### config.mk
export PLATFORM = ihp-sg13g2
export DESIGN_NAME = code_entry_sequencer
export DESIGN_NICKNAME = d
export VERILOG_FILES = /design/src/rtl/auth_pkg.sv /design/src/rtl/auth_retry_counter.sv /design/src/rtl/code_entry_sequencer.sv
export SDC_FILE = /design/constraint.sdc
export NUM_CORES = 1
export LEC_CHECK = 0
export ABC_AREA = 0
export BUFFER_PORTS_ARGS = -buffer_cell sg13g2_buf_2
export CORE_MARGIN = 24
export CORE_UTILIZATION = 35
export DETAILED_ROUTE_END_ITERATION = 8
export HOLD_SLACK_MARGIN = 0.06
export MAX_ROUTING_LAYER = Metal4
export PLACE_DENSITY = 0.55
export REMOVE_ABC_BUFFERS = 1
export SYNTH_ARGS = -nofsm -noshare
export SYNTH_HDL_FRONTEND = slang
export SYNTH_SLANG_ARGS = --single-unit
### constraint.sdc
create_clock -name clk -period 1.25 [get_ports clk]
set_input_delay 0.0625 -clock clk [delete_from_list [all_inputs] [get_ports clk]]
set_output_delay 0.0625 -clock clk [all_outputs]
set_load 0.01 [all_outputs]
### src/rtl/auth_pkg.sv
// Shared types and default sizing for the code-entry sequencer and its retry counter.
package auth_pkg;

    typedef enum logic [2:0] {
        ST_UNSET   = 3'd0,
        ST_ARMED   = 3'd1,
        ST_COMPARE = 3'd2,
        ST_RESULT  = 3'd3,
        ST_LOCKED  = 3'd4
    } state_t;

    localparam int DEFAULT_WIDTH       = 8;
    localparam int DEFAULT_MAX_TRIES   = 3;
    localparam int DEFAULT_LOCK_CYCLES = 16;

endpackage

### src/rtl/auth_retry_counter.sv
// Retry budget and lockout timer: tries_left restore/decrement and the lockout down-counter.
module auth_retry_counter
    import auth_pkg::*;
#(
    parameter int MAX_TRIES   = DEFAULT_MAX_TRIES,
    parameter int LOCK_CYCLES = DEFAULT_LOCK_CYCLES,
    parameter int TW          = $clog2(MAX_TRIES + 1)
) (
    input  logic          clk,
    input  logic          rst_n,
    input  logic          restore,
    input  logic          decrement,
    input  logic          start_lock,
    input  logic          lock_active,
    output logic [TW-1:0] tries_left,
    output logic          lock_expire
);

    localparam int CW = $clog2(LOCK_CYCLES + 1);

    logic [CW-1:0] lock_cnt;

    // Remaining wrong guesses: restored on load/match/expiry, zeroed when lockout starts.
    always_ff @(posedge clk) begin
        if (!rst_n) begin
            tries_left <= '0;
        end else if (restore) begin
            tries_left <= TW'(MAX_TRIES);
        end else if (start_lock) begin
            tries_left <= '0;
        end else if (decrement) begin
            tries_left <= tries_left - TW'(1);
        end
    end

    // Lockout timer: loaded with LOCK_CYCLES-1 so the locked state lasts exactly LOCK_CYCLES cycles.
    always_ff @(posedge clk) begin
        if (!rst_n) begin
            lock_cnt <= '0;
        end else if (start_lock) begin
            lock_cnt <= CW'(LOCK_CYCLES - 1);
        end else if (lock_active && (lock_cnt != '0)) begin
            lock_cnt <= lock_cnt - CW'(1);
        end
    end

    assign lock_expire = lock_active && (lock_cnt == '0);

endmodule

### src/rtl/code_entry_sequencer.sv
// Serial front end for the bit-level auth comparator: stores a setter code, streams
// setter/guesser bit pairs LSB first, folds per-bit matches into a verdict, and
// enforces a retry budget with a timed lockout.
//
// state   | meaning
// UNSET   | no code loaded, guesses refused
// ARMED   | code loaded, waiting for a guess or a code reload
// COMPARE | streaming bit pairs, accumulating the match
// RESULT  | one-cycle verdict, retry budget update
// LOCKED  | retry budget exhausted, all requests ignored
module code_entry_sequencer
    import auth_pkg::*;
#(
    parameter int WIDTH       = DEFAULT_WIDTH,
    parameter int MAX_TRIES   = DEFAULT_MAX_TRIES,
    parameter int LOCK_CYCLES = DEFAULT_LOCK_CYCLES
) (
    input  logic                             clk,
    input  logic                             rst_n,
    input  logic                             set_valid,
    input  logic [WIDTH-1:0]                 set_code,
    input  logic                             guess_valid,
    input  logic [WIDTH-1:0]                 guess_code,
    output logic                             guess_ready,
    output logic                             setter_bit,
    output logic                             guesser_bit,
    input  logic                             bit_match,
    output logic                             done,
    output logic                             matched,
    output logic                             unmatched,
    output logic                             locked,
    output logic [$clog2(MAX_TRIES+1)-1:0]   tries_left
);

    localparam int TW = $clog2(MAX_TRIES + 1);
    localparam int IW = (WIDTH > 1) ? $clog2(WIDTH) : 1;

    state_t           state, state_next;
    logic [WIDTH-1:0] code, guess;
    logic [IW-1:0]    idx;
    logic             acc;
    logic             last_bit, cmp_bit;
    logic             load_code, accept_guess;
    logic             restore, decrement, start_lock, lock_expire;

    assign last_bit     = (idx == IW'(WIDTH - 1));
    assign cmp_bit      = acc & bit_match;
    assign load_code    = set_valid && ((state == ST_UNSET) || (state == ST_ARMED));
    assign accept_guess = (state == ST_ARMED) && guess_valid && !set_valid;
    assign restore      = load_code || ((state == ST_RESULT) && matched) || lock_expire;
    assign decrement    = (state == ST_RESULT) && !matched && (tries_left > TW'(1));
    assign start_lock   = (state == ST_RESULT) && !matched && (tries_left <= TW'(1));

    // Next-state decode plus the combinational outputs (ready and comparator bits).
    always_comb begin
        state_next  = state;
        guess_ready = 1'b0;
        setter_bit  = 1'b0;
        guesser_bit = 1'b0;
        case (state)
            ST_UNSET: begin
                if (set_valid) state_next = ST_ARMED;
            end
            ST_ARMED: begin
                guess_ready = 1'b1;
                if (accept_guess) state_next = ST_COMPARE;
            end
            ST_COMPARE: begin
                setter_bit  = code[idx];
                guesser_bit = guess[idx];
                if (last_bit) state_next = ST_RESULT;
            end
            ST_RESULT: begin
                state_next = start_lock ? ST_LOCKED : ST_ARMED;
            end
            ST_LOCKED: begin
                if (lock_expire) state_next = ST_ARMED;
            end
            default: state_next = ST_UNSET;
        endcase
    end

    // State register.
    always_ff @(posedge clk) begin
        if (!rst_n) state <= ST_UNSET;
        else        state <= state_next;
    end

    // Code/guess storage, bit index, match accumulator and registered status outputs.
    always_ff @(posedge clk) begin
        if (!rst_n) begin
            code      <= '0;
            guess     <= '0;
            idx       <= '0;
            acc       <= 1'b0;
            matched   <= 1'b0;
            unmatched <= 1'b0;
            done      <= 1'b0;
            locked    <= 1'b0;
        end else begin
            if (load_code) code <= set_code;
            if (accept_guess) begin
                guess     <= guess_code;
                idx       <= '0;
                acc       <= 1'b1;
                matched   <= 1'b0;
                unmatched <= 1'b0;
            end else if (state == ST_COMPARE) begin
                acc <= cmp_bit;
                if (last_bit) begin
                    idx       <= '0;
                    matched   <= cmp_bit;
                    unmatched <= !cmp_bit;
                end else begin
                    idx <= idx + IW'(1);
                end
            end
            done   <= (state_next == ST_RESULT);
            locked <= (state_next == ST_LOCKED);
        end
    end

    auth_retry_counter #(
        .MAX_TRIES   (MAX_TRIES),
        .LOCK_CYCLES (LOCK_CYCLES),
        .TW          (TW)
    ) u_retry (
        .clk         (clk),
        .rst_n       (rst_n),
        .restore     (restore),
        .decrement   (decrement),
        .start_lock  (start_lock),
        .lock_active (state == ST_LOCKED),
        .tries_left  (tries_left),
        .lock_expire (lock_expire)
    );

endmodule

==> out/results.txt, run 1 <==
All-Layer GR Usage -> 0.05462
Fin. max-slew vios -> 0
F_max -> 0.8606 GHz
Nets -> 273
Die Footprint -> 20100 sq um
# fillers -> 521
Count of input and output buffers -> 29
Critical path arrival -> 1.10 ns
Min-delay src -> bit_match
Setup TNS -> 0 ns
Placer Congestion -> 0.5921
ANT nets after route -> 0
Top cells by area, synth -> dfrbpq_1 (53%), a21oi_1 (6.8%), mux2_1 (5.9%), mux4_1 (5.0%), nand2b_1 (4.1%)
Crit path launch -> idx[1]
RSZ-0062 raised after global routing -> no
CTS tree -> built
Clock buffer depth -> 2
Post-CTS Setup Bufs -> 0
Hold Crit Depth -> 3
Lkg Pwr -> 0.3023 uW
Power Dens Cells -> 563.9 nW/um^2
Clock Pin Slew Worst Setup and Hold Paths -> 0.04 ns
Rows -> 24
Well Taps -> 0
Setup CP Type -> reg2out
Worst-case reg-to-reg path depth -> 5
Max-fanout violation count -> 0
Seq cells post-synth -> 33
Final hold vios -> 0
Congestion Overflow GR -> 0
Post-DP Area -> 3556 sq um
Yosys cell types -> 31
Die height -> 141.8 um
ANT cells -> 0
DP Worst Slack -> 0.1541 ns
Drt total wl -> 5.387 mm
DRC viols -> 0
Area leader, netlist -> dfrbpq_1
Level count of the clock H-tree -> 3
R2r startpoint -> state[2]
Initial Utilization -> 0.3624
Yosys warning count -> 1
Worst hold margin -> 0.09091 ns
Commonest non-fill, non-tap cells in the layout -> dfrbpq_1 (33), tiehi (33), buf_2 (30)
CTS Buf Count -> 9
Worst setup EP type -> primary output
CP Launch Type -> flop
Share of cells above drive strength 1 -> 0.1712
Relative slew slack -> 0.8839
Min Tclk post-route -> 1.162 ns
Fin util -> 0.4564
Routed WL per cell -> 20.96 um
Tcrit/Tclk final -> 0.9296
Mean Syn Cell Area -> 18.10 sq um
Global-route wire length before repair -> 8.546 mm
Maxcap violations -> 0
Crit path max fanout -> 7
Synth Cell Area -> 3077 sq um
Post-synth top area share -> 0.5254
Num ports -> 30
Core area -> 8491 sq um
Area Overhead vs Synth -> 25.94%
Cells after Synth -> 170
Via count -> 1355
Setup ws final -> 0.08796 ns
1st-pass router iterations -> 4
Peak VDD IR -> 2.879 mV
Worst-Margin Slew -> 0.2912 ns
Post-DP HPWL -> 4.074 mm
Worst Hold Class -> in2reg
Root Buffer -> buf_4
Clock skew -> 0.003692 ns
Vias in the first global route -> 1403
Initial antenna violation count -> 0
DR iter-0 viols -> 67
Pin count of the biggest net entering global routing -> 9
WP data required -> 1.19 ns
Setup-failing EPs final -> 0
Post-synthesis sequential area ratio -> 0.5254
Fin area -> 3876 sq um
Clock sink count -> 33
Status -> finished, final reports clean
Chip width -> 141.8 um
Clock latency at the later pin of the worst-skew pair -> 0.22 ns
Via density per instance -> 5.272
[where the power goes]
| group | switching, uW | total [uW] | internal (uW) |
|---|---|---|---|
| clock network | 269 | 550 | 280 |
| logic | 68.7 | 152 | 83.5 |
| registers | 16.6 | 1480 | 1470 |
[cell usage after synthesis (all sizes together)]
| cell | n |
|---|---|
| or4 | 1 |
| xor2 | 3 |
| nand2b | 15 |
| or2 | 2 |
| a221oi | 1 |
| a21oi | 23 |
| a22oi | 2 |
| nor2b | 2 |
| mux4 | 4 |
| and2 | 10 |
| nand3 | 3 |
| mux2 | 10 |
| nor4 | 4 |
| nor3 | 4 |
| nor2 | 14 |
| nand3b | 2 |
| inv | 7 |
| nand2 | 16 |
| buf | 7 |
| dfrbpq | 33 |
| or3 | 2 |
| nand4 | 1 |
| o21ai | 3 |
| tiehi | 1 |
[stage by stage]
stage / total power, uW / cells
floorplan: 1579 / 195
global placement: 1634 / 232
detailed placement: 1634 / 232
CTS: 2207 / 257
global route: 2271 / 257
finish: 2185 / 257
[what timing repair did]
action	4_1_cts	5_1_grt
endpoints found under the hold margin	9	0
gates resized for setup	0	1
hold buffers	9	0
setup endpoints to repair	0	1
[worst max-delay path, stage by stage (launching register included)]
cell	delay (ns)
dfrbpq_1	0.36
mux4_1	0.30
nand2_1	0.04
a21oi_1	0.08
buf_2	0.10
[logic make-up after synthesis]
family          synth area share
compound gates           0.08842
other cells             0.002359
simple gates              0.2235
flops                     0.5254
mux                       0.1085
xor+xnor                 0.01415
buf+inv                  0.03774
[routing by layer]
| metal | track usage | wire length [um] | share of wire | vias up |
|---|---|---|---|---|
| Metal4 | 0 | 35 | 0.0065 | 0 |
| Metal1 | - | - | - | 750 |
| Metal5 | - | 0 | 0 | - |
| Metal2 | 0.09802 | 2853 | 0.53 | 596 |
| Metal3 | 0.06319 | 2498 | 0.46 | 9 |
[state kept, by name (all words and copies together), names as in the netlist]
signal              cells
acc                     1
code                    8
done                    1
guess                   8
idx                     3
matched                 1
state                   3
u_retry.lock_cnt        5
u_retry.tries_left      2
unmatched               1
[cell type report]
type | instances | area [sq um] | area share
Timing Repair Buffer | 46 | 469.9 | 0.1213
Tie cell | 33 | 239.5 | 0.06180
Inverter | 7 | 39.92 | 0.01030
Multi-Input combinational cell | 122 | 1341 | 0.3460
Sequential cell | 33 | 1617 | 0.4171
Clock inverter | 7 | 38.10 | 0.009831
Clock buffer | 9 | 130.6 | 0.03371
[path summary, 6_finish.rpt]
| kind | slack [ns] | to |
|---|---|---|
| setup reg to reg | 0.16 | guess[5] |
| hold / removal | 0.09 | acc |
| hold reg to reg | 0.31 | guess[3] |
| setup / recovery | 0.09 | guesser_bit |
Power figures use the tool's default switching activity.
==> inputs of run 2 (changes only) <==
--- a/config.mk
+++ b/config.mk
@@ -12,7 +12,6 @@
 export DETAILED_ROUTE_END_ITERATION = 8
 export HOLD_SLACK_MARGIN = 0.06
 export MAX_ROUTING_LAYER = Metal4
-export PLACE_DENSITY = 0.55
 export REMOVE_ABC_BUFFERS = 1
 export SYNTH_ARGS = -nofsm -noshare
 export SYNTH_HDL_FRONTEND = slang
==> run 2 against run 1 <==
Net effect: power is 0.28% lower; combinational power is 3% higher; sequential share of layout area is 0.27 points lower; largest power group unchanged.
==> out/results.txt, run 2 (same netlist as run 1, synthesis figures left out) <==
Die height -> 141.8 um (unchanged)
Routed length on Metal2 -> 3.024 mm (+6.0%)
Relative slew slack -> 0.8761 (-0.007779)
Max-fanout violation count -> 0 (unchanged)
Dpl cells -> 235 (+1.3%)
CP max stage delay -> 0.35 ns (about the same)
CTS Buf Count -> 9 (unchanged)
Clock latency at the later pin of the worst-skew pair -> 0.22 ns (about the same)
Cell Int Power -> 1832 uW (about the same)
Min Tclk post-route -> 1.149 ns (-0.01301 ns)
Nets -> 276 (+1.1%)
Drt total wl -> 5.324 mm (-1.2%)
Crit-path cells -> mux4_1 -> nand2_1 -> a21oi_1 -> buf_2
ANT nets after route -> 0 (unchanged)
Maxcap violations -> 0 (unchanged)
1st-pass router iterations -> 4 (unchanged)
Vias in the first global route -> 1414 (+0.78%)
Post-CTS Setup Bufs -> 0 (unchanged)
Worst path bufs/invs -> 1 (unchanged)
Clock buffer depth -> 2 (unchanged)
Via count -> 1326 (-2.1%)
Clk pwr share -> 0.249 (-0.003)
P_sw -> 346.8 uW (-2.2%)
Fin cells -> 260 (+1.2%)
Sequential Power Share -> 0.679 (about the same)
CTS tree -> built
Share of cells above drive strength 1 -> 0.1731 (+0.001871)
Register area -> 1617 sq um (unchanged)
Critical path arrival -> 1.09 ns (about the same)
Commonest non-fill, non-tap cells in the layout -> dfrbpq_1 (33), tiehi (33), buf_2 (30)
Initial Utilization -> 0.3624 (unchanged)
ANT cells -> 0 (unchanged)
Peak VDD IR -> 5.364 mV (+86%)
Setup CP Type -> reg2out
Setup TNS -> 0 ns (unchanged)
Congestion Overflow GR -> 0 (unchanged)
Worst Hold Class -> in2reg
WP data required -> 1.19 ns (about the same)
CP Launch Type -> flop
DRC viols -> 0 (unchanged)
Chip width -> 141.8 um (unchanged)
Uppermost layer routed -> Metal4
Area Overhead vs Synth -> 26.77%
Num ports -> 30 (unchanged)
Level count of the clock H-tree -> 3 (unchanged)
CP top delay family -> flip-flops
Rows -> 24 (unchanged)
Regs by FF count -> code x8, guess x8, u_retry.lock_cnt x5
Count of input and output buffers -> 29 (unchanged)
All-Layer GR Usage -> 0.05314 (-0.001480)
Global-route wire length before repair -> 8.344 mm (-2.4%)
Routed WL per cell -> 20.48 um (-2.3%)
Status -> finished, final reports clean
Post-DP HPWL -> 4.058 mm (-0.40%)
Lkg Pwr -> 0.3012 uW (-0.38%)
Tcrit/Tclk final -> 0.9192 (-0.01040)
Well Taps -> 0 (unchanged)
Fin. max-slew vios -> 0 (unchanged)
Crit-path slowest cell -> dfrbpq_1
DR iter-0 viols -> 47 (-30%)
Die Footprint -> 20100 sq um (unchanged)
Root Buffer -> buf_4
Final hold vios -> 0 (unchanged)
Core area -> 8491 sq um (unchanged)
Initial antenna violation count -> 0 (unchanged)
Via density per instance -> 5.100 (-3.3%)
# fillers -> 528 (+1.3%)
Setup-failing EPs final -> 0 (unchanged)
Worst setup EP type -> primary output
Clock skew -> 0.004700 ns (+0.001009 ns)
Worst-Margin Slew -> 0.3107 ns (+0.01951 ns)
Switch share -> 0.1591 (-0.003112)
F_max -> 0.8703 GHz (+1.1%)
Placer Congestion -> 0.6010 (+1.5%)
Clock Pin Slew Worst Setup and Hold Paths -> 0.04 ns (about the same)
Pin count of the biggest net entering global routing -> 9 (unchanged)
WL Metal4 -> 59 um (+69%)
WL Metal3 -> 2.239 mm (-10%)
Crit path max fanout -> 7 (unchanged)
Logic pwr share -> 0.072 (+0.002)
RSZ-0062 raised after global routing -> no
Clock sink count -> 33 (unchanged)
Area of the multi-input gates -> 1344 sq um (+0.27%)
Power Dens Cells -> 558.6 nW/um^2 (-0.93%)
==> run 2: cell types whose count changed in the layout (fill, tap and decap cells not counted), sizes merged <==
cell,before,now
buf,46,49
==> run 2: worst paths after layout <==
path                   from          to  slack, ns  cells past startpoint
setup reg to reg   state[2]    guess[1]       0.13                      5
hold / removal    bit_match         acc        0.1                      3
setup / recovery     idx[1]  setter_bit       0.10                      4
hold reg to reg    guess[7]    guess[7]       0.31                      2
==> run 2: what timing repair did <==
item,CTS,global route
hold buffers,9,0
setup endpoints to repair,0,2
resized for setup,0,2
endpoints found under the hold margin,9,0
==> run 2: power by group through the flow <==
stage	Sequential, uW	Combinational (uW)	Clock, uW
2_1_floorplan	1500	82.6	0
3_3_place_gp	1500	138	0
3_5_place_dp	1500	138	0
4_1_cts	1480	156	568
5_1_grt	1480	176	618
6_report	1480	157	542
==> run 2: per-layer routing <==
metal   track usage  vias to the layer above
Metal1            -                      758
Metal2      0.09895                      553
Metal3      0.05874                       15
Metal4            0                        0
Metal5            -                        -
==> run 2: metrics by stage <==
| stage | setup slack [ns] | power, uW | instance area, sq um | util | hold slack (ns) |
|---|---|---|---|---|---|
| final | 0.1010 | 2179 | 3901 | 0.4594 | 0.09662 |
| after detailed placement | 0.1218 | 1636 | 3578 | 0.4214 | 0.2358 |
| after global placement | 0.1910 | 1635 | 3578 | 0.4214 | 0.2364 |
| after floorplan | 0.1257 | 1579 | 3233 | - | 0.1490 |
| after CTS | 0.01463 | 2205 | 3894 | 0.4585 | 0.08566 |
| after global routing | 0.01536 | 2275 | 3901 | 0.4594 | 0.08934 |
==> run 2: cell type report <==
type	count	area share
repair buffers	49	0.1260
inverters	7	0.01023
flip-flops and latches	33	0.4144
multi-input cells	122	0.3447
clock buffers	9	0.03349
tie cells	33	0.06140
clock inverters	7	0.009767
==> run 2: worst register-to-register path, delay by kind of cell, from the launching register on <==
family | cells | stage delay, ns
AO/OA/AOI/OAI | 1 | 0.05
buffers and inverters | 1 | 0.20
flip-flops | 1 | 0.23
AND/OR/NAND/NOR | 3 | 0.52
